`src/rtl/jk_down_counter.sv`:
```
`default_nettype none
// +----------------------------------------------------------------------------+
// | jk_down_counter: loadable down counter, IDLE/RUN/DONE FSM, one-cycle tc    |
// | Optional: JK_DOWN_CNT_RELOAD_EN enables auto-reload at terminal count.     |
// | Revision: 1.0                                                              |
// +----------------------------------------------------------------------------+
module jk_down_counter #(
  parameter int WIDTH = 4
) (
  input  logic             clk,
  input  logic             reset,
  input  logic             t,
  input  logic             load,
  input  logic [WIDTH-1:0] din,
  output logic [WIDTH-1:0] q,
  output logic [WIDTH-1:0] q1,
  output logic             tc,
  output logic             busy
);

  localparam logic [WIDTH-1:0] ONE = {{(WIDTH-1){1'b0}}, 1'b1};

  typedef enum logic [1:0] {
    IDLE = 2'd0,
    RUN  = 2'd1,
    DONE = 2'd2
  } state_t;

  state_t           state;
  state_t           state_nx;
  logic [WIDTH-1:0] q_nx;
  logic             tc_nx;

`ifdef JK_DOWN_CNT_RELOAD_EN
  logic [WIDTH-1:0] reload;
  logic [WIDTH-1:0] reload_nx;
`endif

  always_comb begin
    state_nx  = state;
    q_nx      = q;
    tc_nx     = 1'b0;
`ifdef JK_DOWN_CNT_RELOAD_EN
    reload_nx = reload;
`endif
    if (load) begin
      q_nx     = din;
      state_nx = (din != '0) ? RUN : DONE;
`ifdef JK_DOWN_CNT_RELOAD_EN
      reload_nx = din;
`endif
    end else begin
      case (state)
        RUN: begin
          if (t) begin
            if (q > ONE) begin
              q_nx = q - ONE;
            end else if (q == ONE) begin
              tc_nx = 1'b1;
`ifdef JK_DOWN_CNT_RELOAD_EN
              q_nx  = reload;
`else
              q_nx     = '0;
              state_nx = DONE;
`endif
            end else begin
              // q==0 cannot occur in RUN; park in DONE rather than wrap
              state_nx = DONE;
            end
          end
        end
        IDLE, DONE: begin
          state_nx = state;
        end
        default: begin
          state_nx = IDLE;
        end
      endcase
    end
  end

  always_ff @(posedge clk) begin
    if (reset) begin
      state <= IDLE;
      q     <= '0;
      q1    <= '1;
      tc    <= 1'b0;
`ifdef JK_DOWN_CNT_RELOAD_EN
      reload <= '0;
`endif
    end else begin
      state <= state_nx;
      q     <= q_nx;
      q1    <= ~q_nx;
      tc    <= tc_nx;
`ifdef JK_DOWN_CNT_RELOAD_EN
      reload <= reload_nx;
`endif
    end
  end

  assign busy = (state == RUN);

endmodule
`default_nettype wire
```
`config.mk`:
```
export PLATFORM = asap7
export DESIGN_NAME = jk_down_counter
export DESIGN_NICKNAME = d
export VERILOG_FILES = /design/src/rtl/jk_down_counter.sv
export SDC_FILE = /design/constraint.sdc
export NUM_CORES = 1
export LEC_CHECK = 0
export BUFFER_PORTS_ARGS = -buffer_cell BUFx3_ASAP7_75t_R
export CORE_UTILIZATION = 48
export CORNER = BC
export CTS_CLUSTER_SIZE = 10
export DETAILED_ROUTE_END_ITERATION = 16
export HOLD_SLACK_MARGIN = 12.0
export PLACE_DENSITY_LB_ADDON = 0.2
export SYNTH_ARGS = -nofsm -noshare
export SYNTH_HDL_FRONTEND = slang
export SYNTH_SLANG_ARGS = --single-unit
```
`constraint.sdc`:
```
# times in ps, capacitances in fF
create_clock -name clk -period 120 [get_ports clk]
set_input_delay 24 -clock clk [delete_from_list [all_inputs] [get_ports clk]]
set_output_delay 24 -clock clk [all_outputs]
set_load 5 [all_outputs]
```
# After elaboration in Yosys (flattened, before gate mapping)

Index checks and enable logic that the tools add are counted.

Flip-flop bits (word level): 11
Input port bits: 8
Output and inout port bits: 10
Logic and storage cells: 31

$add $sub $neg: 1
$lt $le $gt $ge: 1
Equal/unequal tests: 6
Muxes and demuxes: 11
Bitwise operators: 3
Reduce and logical (&&, ||, !) cells: 5

Operators with widths:

| kind                                                | count |
|---|---|
| two-way mux 4 bit                                   | 5 |
| two-way mux 2 bit                                   | 4 |
| inequality test 3 bit, second input constant        | 2 |
| OR reduction 5 bit                                  | 1 |
| equality test 4 x 1 -> 1 bit, second input constant | 1 |
| > comparator 4 x 1 -> 1 bit, second input constant  | 1 |
| NOT 4 bit                                           | 1 |
| one-hot mux 2 bit (2 select lines)                  | 1 |
| nonzero test 4 bit                                  | 1 |
| subtractor 4 x 1 -> 4 bit, second input constant    | 1 |
| AND reduction 3 bit                                 | 1 |
| equality test 2 x 1 -> 1 bit, second input constant | 1 |
| equality test 2 bit, second input constant          | 1 |
| zero test 2 bit                                     | 1 |
| inequality test 2 bit, second input constant        | 1 |
| NOT 1 bit                                           | 2 |
| OR reduction 2 bit                                  | 1 |
| two-way mux 1 bit                                   | 1 |

# Depth between registers and ports, before layout

Gate-level depths: netlist (run 1).

Depth in word-level cells: 7
Depth in mapped cells: 4
Depth with buffers taken out: 3

# Worst setup path before layout (run 1)

OpenSTA, ideal clock, no wires.

Path kind: reg-to-reg
From: register state[1]
To: register tc
Library setup time: 15.4 ps
Data arrival time: 119.7 ps
Slack: -15.1 ps
Stages on the path, launching flop included: 4
Path buffers: 0
Period minus slack after synthesis: 135.1 ps
Cells stage by stage: DFFHQNx1 AND2x4 AND4x2 AND4x2

Word-level cells in the longest chain between the ends: 3

RTL lines:

| what                         | line | text |
|---|---|---|
| start, declared              | 29   | `state_t state;` |
| start signal, assigned       | 92   | `state <= state_nx;` |
| equality test 2 x 1 -> 1 bit | 53   | `case (state)` |
| NOT 1 bit (no line)          | --   |  |
| OR reduction 5 bit (no line) | --   |  |
| end signal, assigned         | 95   | `tc <= tc_nx;` |
| end, declared                | 17   | `output logic tc,` |

Every way passes these cells.
A chain may end at the register's enable or synchronous reset.

# Worst setup path in the final report (run 1)

From: register q[0]
To: output q[0]

RTL lines:

| what                   | line | text |
|---|---|---|
| start, declared        | 15   | `output logic [WIDTH-1:0] q,` |
| start signal, assigned | 93   | `q <= q_nx;` |

No word-level cell between the ends.

==> metrics.md, run 1 <==
| Metric | Value |
|---|---|
| Peak clock frequency supported by timing | `just over 7 GHz` |
| Routability Congestion | `between 0.4 and 0.5` |
| FF-to-FF path depth | `4` |
| Arrival time worst endpoint | `around 120 ps` |
| PortBufs | `17` |
| Leading cell types by count after synthesis | `11 x DFFHQNx1_ASAP7_75t_R, 9 x INVx1_ASAP7_75t_R, 5 x BUFx6f_ASAP7_75t_R` |
| Final WL | `roughly 230 um` |
| Capturing element type of the critical path | `output pin` |
| Pin count of the biggest net entering global routing | `9` |
| Initial standard-cell utilization of the core | `just under 50%` |
| Seq/Total Area, Yosys | `30.6%` |
| Clock buffers created by TritonCTS | `3` |
| Grt peak-use layer | `M3` |
| Clock tree buffer depth | `2` |
| RSZ-0062 raised after global routing | `true` |
| Number of nets in the layout | `127` |
| Failing checks | `setup timing` |
| Cell taking the most area after synthesis | `DFFHQNx1_ASAP7_75t_R` |
| Synthesized cell area | `around 10 um2` |
| M2 layer usage reported by global route | `about 13%` |
| Path type of the worst setup path | `flop to output pin` |
| Worst setup slack after layout | `-20.9 ps` |
| Worst-path fanout max | `2` |
| IO Count | `18` |
| Library cells used by synthesis | `28` |
| Share of post-route cells with drive strength above 1 | `66.9%` |
| Ranking of synthesized cells by area | `DFFHQNx1_ASAP7_75t_R 31%, BUFx6f_ASAP7_75t_R 7.0%, AO31x2_ASAP7_75t_R 6.7%, OA31x2_ASAP7_75t_R 6.3%, OR4x1_ASAP7_75t_R 3.9%` |
| Async set or reset register ratio after synthesis | `0%` |
| Maximum Capacitance Violations | `0` |
| Avg Inst Size Synth | `0.142 um2` |
| X dimension of the die | `roughly 6.7 um` |
| Wire length of the first global-routing pass | `~380 um` |
| Total of flip-flops plus latches after synthesis | `11` |
| Required arrival time at the worst endpoint | `about 96 ps` |
| Number of setup violations in the final report | `15` |
| Post-route cell area | `16.1 um2` |
| Synthesized netlist net count | `82` |
| Die footprint | `about 45 um2` |
| Top-area cell type share of the netlist area | `30.6%` |
| Warnings, synthesis | `1` |
| Leakage | `10.7 nW` |
| Number of max-slew violations in the final report | `0` |
| Wire length per cell | `1.51 um` |
| Layout overhead on the synthesized area | `53.3%` |
| Kind of start point of the critical path | `flop` |
| Vias post-DR | `approximately 880` |
| Tightest Pin Transition | `roughly 46 ps` |
| Number of iterations in the first detailed-routing pass | `3` |
| Synthesized instance count | `between 70 and 80` |
| Final core utilization | `between 70 and 80%` |
| Flop2flop setup slack | `-18 ps` |
| Number of rows in the core area | `17` |
| M3 Track Usage GR | `15.3%` |
| Remaining antenna violation count after routing | `0` |
| Worst hold-check path type | `input port to flop` |
| HPWL after detailed placement | `between 150 and 200 um` |
| Insertion delay to the later sink of the worst-skew pair | `approximately 30 ps` |
| Post-placement cell area | `13.4 um2` |
| Reg-to-reg critical path startpoint | `state[1]$_SDFFE_PP0P_` |
| Average via count per standard cell | `~5.8` |
| Leading register cell type out of synthesis | `DFFHQNx1_ASAP7_75t_R` |
| Total global routing track utilization | `7.10%` |
| CTS tree | `done` |
| Max-Slew Margin vs Limit | `85.6%` |
| Post-detailed-route DRC marker count | `0` |
| Result of the run | `finished, violations left` |
| TritonCTS sink count | `11` |
| Largest voltage drop on the vdd net | `between 0.008 and 0.009 V` |
| Fin Clk Skew | `roughly 2.2 ps` |
| Count of endpoints failing hold in the final timing report | `0` |
| N_diodes | `0` |
| Via count of the first global-routing pass | `862` |
| Number of filler instances in the final layout | `about 110` |
| Launch point of the worst hold path | `din[2]` |
| Capture endpoint of the worst hold path | `q[2]$_SDFF_PP0_` |
| M4 capacity usage during global routing | `under 10%` |
| CTS H-tree depth | `1` |
| Vertical die dimension | `6.67 um` |
| Reg2Reg Capture Point | `tc$_SDFF_PP0_` |
| Worst-path clk slew | `approximately 17 ps` |
| Power density over the cells | `25700 nW/um2` |
| Initial detailed-routing violation count | `13` |
| Root Buffer | `BUFx2_ASAP7_75t_R` |
| Core Footprint | `around 21 um2` |
| Most frequent cell after synthesis | `DFFHQNx1_ASAP7_75t_R` |
| Min cycle time layout | `~140 ps` |
| Fin crit share | `117%` |
| Worst Hold Depth | `3` |
| Total overflow reported by the global router | `0` |
## stage by stage
stage,hold WS (ps),std cells,power [mW],setup TNS (ps),setup slack [ps]
after global routing,15.1,152,0.422,-239,-24.6
after global placement,40.5,133,0.284,-72.0,-12.0
after floorplan,18.7,74,0.251,-48.1,-11.7
after CTS,15.5,151,0.407,-199,-20.3
after detailed placement,40.8,133,0.286,-77.1,-13.6
final,15.3,152,0.413,-204,-20.9
## what timing repair did
item,in CTS,in global routing
gates resized for setup,26,4
pin swaps,7,7
setup buffers,10,3
setup endpoints to repair,15,16
hold endpoints to repair,4,0
hold buffers,4,0
## critical path, cell delays in order, from the launching register on
cell and delay (ps):
DFFHQNx1_ASAP7_75t_R 41, BUFx6f_ASAP7_75t_R 15, INVx5_ASAP7_75t_R 5, BUFx6f_ASAP7_75t_R 11, BUFx6f_ASAP7_75t_R 13
## worst max-delay path by stage
stage,from,to,cells past startpoint
3_3_place_gp,q[3]$_SDFF_PP0_,q[1]$_SDFF_PP0_,3
5_1_grt,q[0]$_SDFF_PP0_,q[0],4
3_5_place_dp,q[2]$_SDFF_PP0_,state[1]$_SDFFE_PP0P_,3
4_1_cts,q[1]$_SDFF_PP0_,q[1],4
6_report,q[0]$_SDFF_PP0_,q[0],4
2_1_floorplan,state[1]$_SDFFE_PP0P_,tc$_SDFF_PP0_,3
## per-layer routing
metal,wire [um],up-vias
M1,-,353
M3,116,42
M4,18,14
M2,82,473
M5,12,0
M6,0,0
M7,0,-
## cell type report
class,instances,area (um2),area share (%)
repair buffers,46,4.67,29.0
multi-input cells,44,6.05,37.7
well taps,34,0.991,6.17
flip-flops and latches,11,3.24,20.1
inverters,13,0.831,5.17
clock buffers,4,0.292,1.81
## cell usage in the layout (no fill, tap or decap)
master / n
BUFx3_ASAP7_75t_R: 30
BUFx6f_ASAP7_75t_R: 12
DFFHQNx1_ASAP7_75t_R: 9
BUFx2_ASAP7_75t_R: 8
INVx1_ASAP7_75t_R: 6
OR4x1_ASAP7_75t_R: 4
INVx2_ASAP7_75t_R: 3
AND2x4_ASAP7_75t_R: 3
AO21x1_ASAP7_75t_R: 3
NAND2x1_ASAP7_75t_R: 3
OAI21x1_ASAP7_75t_R: 3
AO31x2_ASAP7_75t_R: 3
OA31x2_ASAP7_75t_R: 3
OA21x2_ASAP7_75t_R: 3
INVx3_ASAP7_75t_R: 2
AND4x1_ASAP7_75t_R: 2
AND3x1_ASAP7_75t_R: 2
AND4x2_ASAP7_75t_R: 2
AND5x2_ASAP7_75t_R: 2
DFFHQNx2_ASAP7_75t_R: 2
INVx5_ASAP7_75t_R: 1
OA211x2_ASAP7_75t_R: 1
INVx8_ASAP7_75t_R: 1
AND2x2_ASAP7_75t_R: 1
AOI221x1_ASAP7_75t_R: 1
NAND2x2_ASAP7_75t_R: 1
NAND3x1_ASAP7_75t_R: 1
AOI21x1_ASAP7_75t_R: 1
AO221x1_ASAP7_75t_R: 1
OR5x1_ASAP7_75t_R: 1
OR3x1_ASAP7_75t_R: 1
OAI22x1_ASAP7_75t_R: 1
OA22x2_ASAP7_75t_R: 1
## cells by family after synthesis
family          synth area share [%]
flops                           30.6
simple gates                    22.7
buf+inv                         16.7
compound gates                  30.0
## power breakdown
part | switching, mW | leakage [nW] | internal [mW]
combinational | 0.0766 | 8.75 | 0.0868
sequential | 0.00558 | 1.76 | 0.148
clock | 0.0513 | 0.174 | 0.0443
## flip-flops by register name (all words and copies together), names as in the netlist
| name | flops |
|---|---|
| q1 | 4 |
| q | 4 |
| state | 2 |
| tc | 1 |
Power figures use the tool's default switching activity.
==> run 2, diff against run 1 <==
--- a/config.mk
+++ b/config.mk
@@ -6,12 +6,13 @@
 export NUM_CORES = 1
 export LEC_CHECK = 0
 export BUFFER_PORTS_ARGS = -buffer_cell BUFx3_ASAP7_75t_R
-export CORE_UTILIZATION = 48
+export CORE_UTILIZATION = 53
 export CORNER = BC
 export CTS_CLUSTER_SIZE = 10
 export DETAILED_ROUTE_END_ITERATION = 16
 export HOLD_SLACK_MARGIN = 12.0
 export PLACE_DENSITY_LB_ADDON = 0.2
+export REMOVE_ABC_BUFFERS = 1
 export SYNTH_ARGS = -nofsm -noshare
 export SYNTH_HDL_FRONTEND = slang
 export SYNTH_SLANG_ARGS = --single-unit
==> constraint.sdc (replaced) <==
# times in ps, capacitances in fF
create_clock -name clk -period 130 [get_ports clk]
set_input_delay 26 -clock clk [delete_from_list [all_inputs] [get_ports clk]]
set_output_delay 26 -clock clk [all_outputs]
set_load 5 [all_outputs]
==> metrics.md, run 2 (synthesized netlist as in run 1, its figures left out) <==
| Metric | Value |
|---|---|
| Path type of the worst setup path | `flop to output pin` |
| Worst-path fanout max | `2 (unchanged)` |
| Initial detailed-routing violation count | `24 (+11)` |
| Largest voltage drop on the vdd net | `0.00787 V (-10%)` |
| Initial standard-cell utilization of the core | `55.5% (+6.3 points)` |
| Reg-to-reg critical path startpoint | `q[2]$_SDFF_PP0_` |
| Required arrival time at the worst endpoint | `104 ps (+8 ps)` |
| Core Footprint | `18.9 um2 (-11%)` |
| Power density over the cells | `24300 nW/um2 (-5.5%)` |
| Root Buffer | `BUFx2_ASAP7_75t_R` |
| Worst Hold Depth | `3 (unchanged)` |
| Worst-path clk slew | `17 ps (about the same)` |
| Kind of start point of the critical path | `flop` |
| Commonest non-fill, non-tap cell in the layout | `BUFx3_ASAP7_75t_R` |
| Arrival time worst endpoint | `117 ps (about the same)` |
| Pin count of the biggest net entering global routing | `10 (+1)` |
| Number of setup violations in the final report | `12 (-3)` |
| CTS tree | `done` |
| Number of max-slew violations in the final report | `0 (unchanged)` |
| Worst hold-check path type | `input port to flop` |
| Remaining antenna violation count after routing | `0 (unchanged)` |
| HPWL after detailed placement | `155 um (-0.19%)` |
| Fin Clk Skew | `1.70 ps (-0.522 ps)` |
| Capture endpoint of the worst hold path | `state[0]$_SDFFE_PP0P_` |
| Number of rows in the core area | `16 (-1)` |
| Summed negative setup slack over all endpoints | `-67.1 ps (+137 ps)` |
| Count of endpoints failing hold in the final timing report | `0 (unchanged)` |
| Routed length on M4 | `22 um (+22%)` |
| Clock tree buffer depth | `2 (unchanged)` |
| Number of iterations in the first detailed-routing pass | `3 (unchanged)` |
| Reg2Reg Capture Point | `q[1]$_SDFF_PP0_` |
| Final WL | `248 um (+8.3%)` |
| X dimension of the die | `6.45 um (-3.4%)` |
| RSZ-0062 raised after global routing | `true` |
| Flop2flop setup slack | `-5 ps (+13 ps)` |
| IO Count | `18 (unchanged)` |
| Wire length of the first global-routing pass | `385 um (+2.4%)` |
| FF-to-FF path depth | `5 (+1)` |
| TritonCTS sink count | `11 (unchanged)` |
| Fin crit share | `110%` |
| Launch point of the worst hold path | `reset` |
| Sequential fraction of design power | `36.8% (-0.4 points)` |
| Vertical die dimension | `6.45 um (-3.4%)` |
| Worst setup slack after layout | `-13.4 ps (+7.43 ps)` |
| Post-detailed-route DRC marker count | `0 (unchanged)` |
| Clock buffers created by TritonCTS | `3 (unchanged)` |
| Share of post-route cells with drive strength above 1 | `64.7% (-2.3 points)` |
| Net switching power | `126 uW (-6.0%)` |
| Capturing element type of the critical path | `output pin` |
| Vias post-DR | `891 (+1.0%)` |
| Biggest regs | `q1 x4, q x4, state x2` |
| Overall Power | `383 uW (-7.1%)` |
| Commonest non-fill, non-tap cells in the layout | `27 x BUFx3_ASAP7_75t_R, 14 x BUFx6f_ASAP7_75t_R, 10 x DFFHQNx1_ASAP7_75t_R` |
| Share of total power in the clock network | `23.3% (about the same)` |
| Routability Congestion | `0.495 (-0.16%)` |
| Die footprint | `41.6 um2 (-6.7%)` |
| WL M2 | `85 um (+3.7%)` |
| Wire length per cell | `1.68 um (+11%)` |
| Total overflow reported by the global router | `0 (unchanged)` |
| Maximum Capacitance Violations | `0 (unchanged)` |
| Number of filler instances in the final layout | `80 (-29%)` |
| Failing checks | `setup timing` |
| PortBufs | `17 (unchanged)` |
| Combinational cell fraction of total power | `39.8% (+0.2 points)` |
| Insertion delay to the later sink of the worst-skew pair | `31 ps (about the same)` |
| Leakage | `10.8 nW (+0.81%)` |
| Tightest Pin Transition | `52.3 ps (+6.20 ps)` |
| Layout overhead on the synthesized area | `50.6%` |
| Via count of the first global-routing pass | `867 (+0.58%)` |
| Place WS | `-4.43 ps (+9.12 ps)` |
| Net switching share of the total power | `32.7% (+0.38 points)` |
| Min cycle time layout | `roughly 140 ps` |
| Peak clock frequency supported by timing | `~7.0 GHz` |
| Max-Slew Margin vs Limit | `83.6% (-1.9 points)` |
| Int Pwr | `258 uW (-7.6%)` |
| N_diodes | `0 (unchanged)` |
| Average via count per standard cell | `6.02 (+3.8%)` |
| Result of the run | `finished, violations left` |
| Total global routing track utilization | `7.63% (+0.53 points)` |
| CTS H-tree depth | `1 (unchanged)` |
| Number of nets in the layout | `125 (-1.6%)` |
| M3 routed WL | `127 um (+9.5%)` |
-- run 2: changes by cell type in the layout (fill, tap and decap cells not counted), moves of 2 or more --
| cell | delta |
|---|---|
| BUFx3_ASAP7_75t_R | -3 |
| INVx2_ASAP7_75t_R | -3 |
| BUFx6f_ASAP7_75t_R | +2 |
| INVx3_ASAP7_75t_R | +2 |
-- run 2: worst max-delay path by stage --
stage,startpoint,endpoint,cells past startpoint
2_1_floorplan,state[0]$_SDFFE_PP0P_,tc$_SDFF_PP0_,3
3_3_place_gp,state[1]$_SDFFE_PP0P_,tc$_SDFF_PP0_,3
3_5_place_dp,state[1]$_SDFFE_PP0P_,tc$_SDFF_PP0_,3
4_1_cts,q[0]$_SDFF_PP0_,q[0],4
5_1_grt,q[0]$_SDFF_PP0_,q[0],4
6_report,q[0]$_SDFF_PP0_,q[0],4
-- run 2: what timing repair did --
action	in CTS	in global routing
pin swaps	6	14
hold endpoints to repair	3	0
hold buffers	3	0
setup buffers	9	2
gates resized for setup	19	10
setup endpoints to repair	5	14
gates cloned	0	0
-- run 2: metrics by stage --
step / std cells / area, um2 / hold slack, ps / util [%]
final: 148 / 15.8 / 11.8 / 83.6
after global routing: 148 / 15.8 / 11.6 / 83.6
after CTS: 146 / 15.0 / 13.5 / 79.6
after detailed placement: 131 / 13.3 / 43.0 / 70.1
after global placement: 131 / 13.3 / 42.5 / 70.1
after floorplan: 68 / 9.49 / 20.7 / -
-- run 2: critical path: stages, from the launching register on --
cell and delay, ps:
DFFHQNx1_ASAP7_75t_R 40, BUFx6f_ASAP7_75t_R 15, INVx5_ASAP7_75t_R 5, BUFx6f_ASAP7_75t_R 11
BUFx6f_ASAP7_75t_R 13
-- run 2: power groups by stage --
| stage | combinational [mW] | sequential [mW] | clock [mW] |
|---|---|---|---|
| CTS | 0.140 | 0.141 | 0.0859 |
| floorplan | 0.0633 | 0.152 | 0 |
| global route | 0.156 | 0.142 | 0.0934 |
| global placement | 0.115 | 0.146 | 0 |
| detailed placement | 0.116 | 0.146 | 0 |
| finish | 0.153 | 0.141 | 0.0895 |
-- run 2: per-layer routing --
layer / part of all wire, % / global-route usage [%] / vias up
M2: 34 / 14.1 / 473
M4: 8.9 / 3.94 / 16
M3: 51 / 15.9 / 53
M1: - / - / 349
M5: 4.8 / 3.31 / 0
M7: 0 / 0 / -
M6: 0 / 0 / 0
-- run 2: layout make-up --
type / instances / area [um2] / area share [%]
inverter: 13 / 0.846 / 5.36
sequential: 11 / 3.22 / 20.4
timing repair buffer: 44 / 4.62 / 29.3
tap: 32 / 0.933 / 5.91
multi-input combinational: 44 / 5.88 / 37.2
clock buffer: 4 / 0.292 / 1.85
==> run 3, diff against run 2 <==
--- a/config.mk
+++ b/config.mk
@@ -5,11 +5,13 @@
 export SDC_FILE = /design/constraint.sdc
 export NUM_CORES = 1
 export LEC_CHECK = 0
+export ABC_AREA = 1
 export BUFFER_PORTS_ARGS = -buffer_cell BUFx3_ASAP7_75t_R
-export CORE_UTILIZATION = 53
+export CORE_UTILIZATION = 52
 export CORNER = BC
 export CTS_CLUSTER_SIZE = 10
 export DETAILED_ROUTE_END_ITERATION = 16
+export GPL_TIMING_DRIVEN = 0
 export HOLD_SLACK_MARGIN = 12.0
 export PLACE_DENSITY_LB_ADDON = 0.2
 export REMOVE_ABC_BUFFERS = 1
==> metrics.md, run 3 <==
| Metric | Value |
|---|---|
| Result of the run | `finished, violations left` |
| Failing checks | `setup timing` |
| Reg-to-reg critical path startpoint | `state[1]$_SDFFE_PP0P_` |
| Capturing element type of the critical path | `output pin` |
| Leakage | `9.55 nW (-11%)` |
| Number of iterations in the first detailed-routing pass | `2 (-1)` |
| Remaining antenna violation count after routing | `0 (unchanged)` |
| Total overflow reported by the global router | `0 (unchanged)` |
| Required arrival time at the worst endpoint | `104 ps (about the same)` |
| Reg2Reg Capture Point | `q1[1]$_SDFF_PP1_` |
| Synthesized instance count | `83 (+12%)` |
| Post-detailed-route DRC marker count | `0 (unchanged)` |
| Worst setup path endpoint | `busy` |
| Wire length per cell | `1.26 um (-25%)` |
| CTS H-tree depth | `1 (unchanged)` |
| Cell taking the most area after synthesis | `DFFHQNx1_ASAP7_75t_R` |
| Place WS | `-25.6 ps (-21.2 ps)` |
| Average via count per standard cell | `5.32 (-12%)` |
| Worst path slowest cell | `DFFHQNx2_ASAP7_75t_R` |
| Routed length on M4 | `17 um (-23%)` |
| N_diodes | `0 (unchanged)` |
| Leading cell types by count after synthesis | `18 x INVx1_ASAP7_75t_R, 11 x AOI21x1_ASAP7_75t_R, 11 x DFFHQNx1_ASAP7_75t_R` |
| Vias post-DR | `793 (-11%)` |
| Die footprint | `40.0 um2 (-3.9%)` |
| Final WL | `188 um (-24%)` |
| Most frequent cell after synthesis | `INVx1_ASAP7_75t_R` |
| Share of post-route cells with drive strength above 1 | `52.9% (-12 points)` |
| Path type of the worst setup path | `flop to output pin` |
| Top-area cell type share of the netlist area | `33.0% (+2.4 points)` |
| Startpoint of the most critical setup path | `state[1]$_SDFFE_PP0P_` |
| Cell-by-cell trace of the critical path | `INVx4 -> NOR2x2 -> BUFx6f` |
| Overall Power | `356 uW (-7.2%)` |
| Seq/Total Area, Yosys | `33.0% (+2.4 points)` |
| Insertion delay to the later sink of the worst-skew pair | `30 ps (-2 ps)` |
| Compound-gate portion of the synthesized area | `24.8% (-5.3 points)` |
| Total of flip-flops plus latches after synthesis | `11 (unchanged)` |
| Via count of the first global-routing pass | `767 (-12%)` |
| Worst-path fanout max | `2 (unchanged)` |
| Commonest non-fill, non-tap cell in the layout | `BUFx3_ASAP7_75t_R` |
| Worst path max stage delay | `48 ps (+8 ps)` |
| Register cell area after layout | `3.27 um2 (+1.4%)` |
| Initial standard-cell utilization of the core | `56.2% (+0.72 points)` |
| Tightest Pin Transition | `42.3 ps (-10.0 ps)` |
| Initial detailed-routing violation count | `1 (-96%)` |
| PortBufs | `17 (unchanged)` |
| TritonCTS sink count | `11 (unchanged)` |
| Power density over the cells | `24700 nW/um2 (+1.5%)` |
| Core Footprint | `17.3 um2 (-8.6%)` |
| Vertical die dimension | `6.32 um (-2.0%)` |
| Combined area of the multi-input logic cells | `5.39 um2 (-8.2%)` |
| Number of rows in the core area | `15 (-1)` |
| Min cycle time layout | `141 ps (-2.39 ps)` |
| Number of nets in the layout | `128 (+2.4%)` |
| Fin cells | `149 (+0.68%)` |
| HPWL after detailed placement | `131 um (-15%)` |
| Arrival time worst endpoint | `115 ps (-2 ps)` |
| Main combinational cell family by area after synthesis | `simple AND/OR/NAND/NOR gates` |
| Summed negative setup slack over all endpoints | `-52.0 ps (+15.1 ps)` |
| Worst-path clk slew | `15 ps (-2 ps)` |
| Warnings, synthesis | `1 (unchanged)` |
| Largest voltage drop on the vdd net | `0.00758 V (-3.6%)` |
| Fin Clk Skew | `1.52 ps (-0.181 ps)` |
| Commonest non-fill, non-tap cells in the layout | `27 x BUFx3_ASAP7_75t_R, 15 x INVx1_ASAP7_75t_R, 11 x AOI21x1_ASAP7_75t_R` |
| Max-Slew Margin vs Limit | `86.8% (+3.1 points)` |
| Library cells used by synthesis | `23 (-18%)` |
| CTS tree | `done` |
| Wire length of the first global-routing pass | `317 um (-18%)` |
| Simple logic cell fraction of the synthesized area | `25.8% (+3.2 points)` |
| Number of filler instances in the final layout | `83 (+3.8%)` |
| WL M2 | `67 um (-21%)` |
| Dpl cells | `127 (-3.1%)` |
| Synthesized cell area | `9.71 um2 (-7.4%)` |
| FF-to-FF path depth | `7 (+2)` |
| Ranking of synthesized cells by area | `DFFHQNx1_ASAP7_75t_R 33%, AOI21x1_ASAP7_75t_R 13%, INVx1_ASAP7_75t_R 8.1%, OAI21x1_ASAP7_75t_R 7.2%, NAND2x1_ASAP7_75t_R 6.3%` |
| Async set or reset register ratio after synthesis | `0% (unchanged)` |
| M3 routed WL | `92 um (-28%)` |
| Peak clock frequency supported by timing | `7.09 GHz (+1.7%)` |
| Worst hold-check path type | `input port to flop` |
| Total global routing track utilization | `6.14% (-1.5 points)` |
| Routability Congestion | `0.478 (-3.4%)` |
| Avg Inst Size Synth | `0.117 um2 (-17%)` |
| Leading register cell type out of synthesis | `DFFHQNx1_ASAP7_75t_R` |
| Pin count of the biggest net entering global routing | `12 (+2)` |
| IO Count | `18 (unchanged)` |
| Biggest regs | `q1 x4, q x4, state x2` |
| Number of max-slew violations in the final report | `0 (unchanged)` |
| X dimension of the die | `6.32 um (-2.0%)` |
| Maximum Capacitance Violations | `0 (unchanged)` |
| Clock buffers created by TritonCTS | `3 (unchanged)` |
| Layout overhead on the synthesized area | `48.7%` |
| Root Buffer | `BUFx2_ASAP7_75t_R` |
| Count of endpoints failing hold in the final timing report | `0 (unchanged)` |
| Clock tree buffer depth | `2 (unchanged)` |
| Worst setup slack after layout | `-11.0 ps (+2.39 ps)` |
| Kind of start point of the critical path | `flop` |
| Fin crit share | `108% (-1.8 points)` |
| Number of setup violations in the final report | `12 (unchanged)` |
| Xor and xnor fraction of the mapped netlist area | `1.65% (+1.7 points)` |
| Final worst hold slack | `13.7 ps (+1.95 ps)` |
| Flop2flop setup slack | `-10 ps (-4 ps)` |
| Post-synthesis share of cell area spent on full adders, half adders and majority gates | `0% (unchanged)` |
| RSZ-0062 raised after global routing | `true` |
## run 3: cell count changes after synthesis, sizes merged, moves of 4 or more
cell / previous run / this run
AOI21: 1 / 11
INV: 13 / 23
NAND2: 4 / 8
NOR2: 0 / 8
OR4: 4 / 0
## run 3: worst min path at each step
stage | startpoint | slack, ps | cells after the start | end
6_report | din[0] | 14 | 3 | q[0]$_SDFF_PP0_
3_5_place_dp | reset | 38 | 2 | q[3]$_SDFF_PP0_
3_3_place_gp | reset | 38 | 2 | state[0]$_SDFFE_PP0P_
5_1_grt | din[0] | 13 | 3 | q[0]$_SDFF_PP0_
2_1_floorplan | reset | 21 | 1 | q[3]$_SDFF_PP0_
4_1_cts | din[0] | 13 | 3 | q[0]$_SDFF_PP0_
## run 3: area by class of cell
type | count | area share, %
Timing Repair Buffer | 35 | 23.7
Tap cell | 30 | 6.06
Multi-Input combinational cell | 46 | 37.4
Inverter | 23 | 8.18
Clock buffer | 4 | 2.02
Sequential cell | 11 | 22.6
## run 3: what timing repair did
item / in CTS / in global routing
resized for setup: 13 / 10
hold buffers: 1 / 0
hold endpoints to repair: 3 / 0
setup endpoints to repair: 15 / 16
pin swaps: 4 / 8
setup buffers: 15 / 2
## run 3: report_power, final
group | internal (mW) | switching, mW | total, mW
Clock | 0.0408 | 0.0434 | 0.0842
Combinational | 0.0592 | 0.0683 | 0.127
Sequential | 0.137 | 0.00744 | 0.144
Total | 0.237 | 0.119 | 0.356
## run 3: worst max-delay path: cells and delay by family, from the launching register on
kind | cells | cell delay, ps
buf+inv | 2 | 26
flops | 1 | 48
simple gates | 1 | 11
## run 3: kinds of logic (layout without fill, tap and decap cells)
family | after synthesis | count (layout)
buffers and inverters | 26 | 62
XOR/XNOR | 1 | 1
AO/OA/AOI/OAI | 21 | 21
AND/OR/NAND/NOR | 24 | 24
flip-flops | 11 | 11
## run 3: stage by stage
stage | utilization (%) | cell area (um2)
after floorplan | - | 9.40
final | 83.5 | 14.4
after global routing | 83.5 | 14.4
after detailed placement | 68.1 | 11.8
after CTS | 80.1 | 13.8
after global placement | 68.1 | 11.8
## run 3: routing by layer
layer	vias up	part of all wire [%]	GRT usage, %
M7	-	0	0
M1	323	-	-
M6	0	0	0
M3	45	49	12.5
M5	0	5.3	3.37
M2	413	36	11.6
M4	12	9.0	2.58
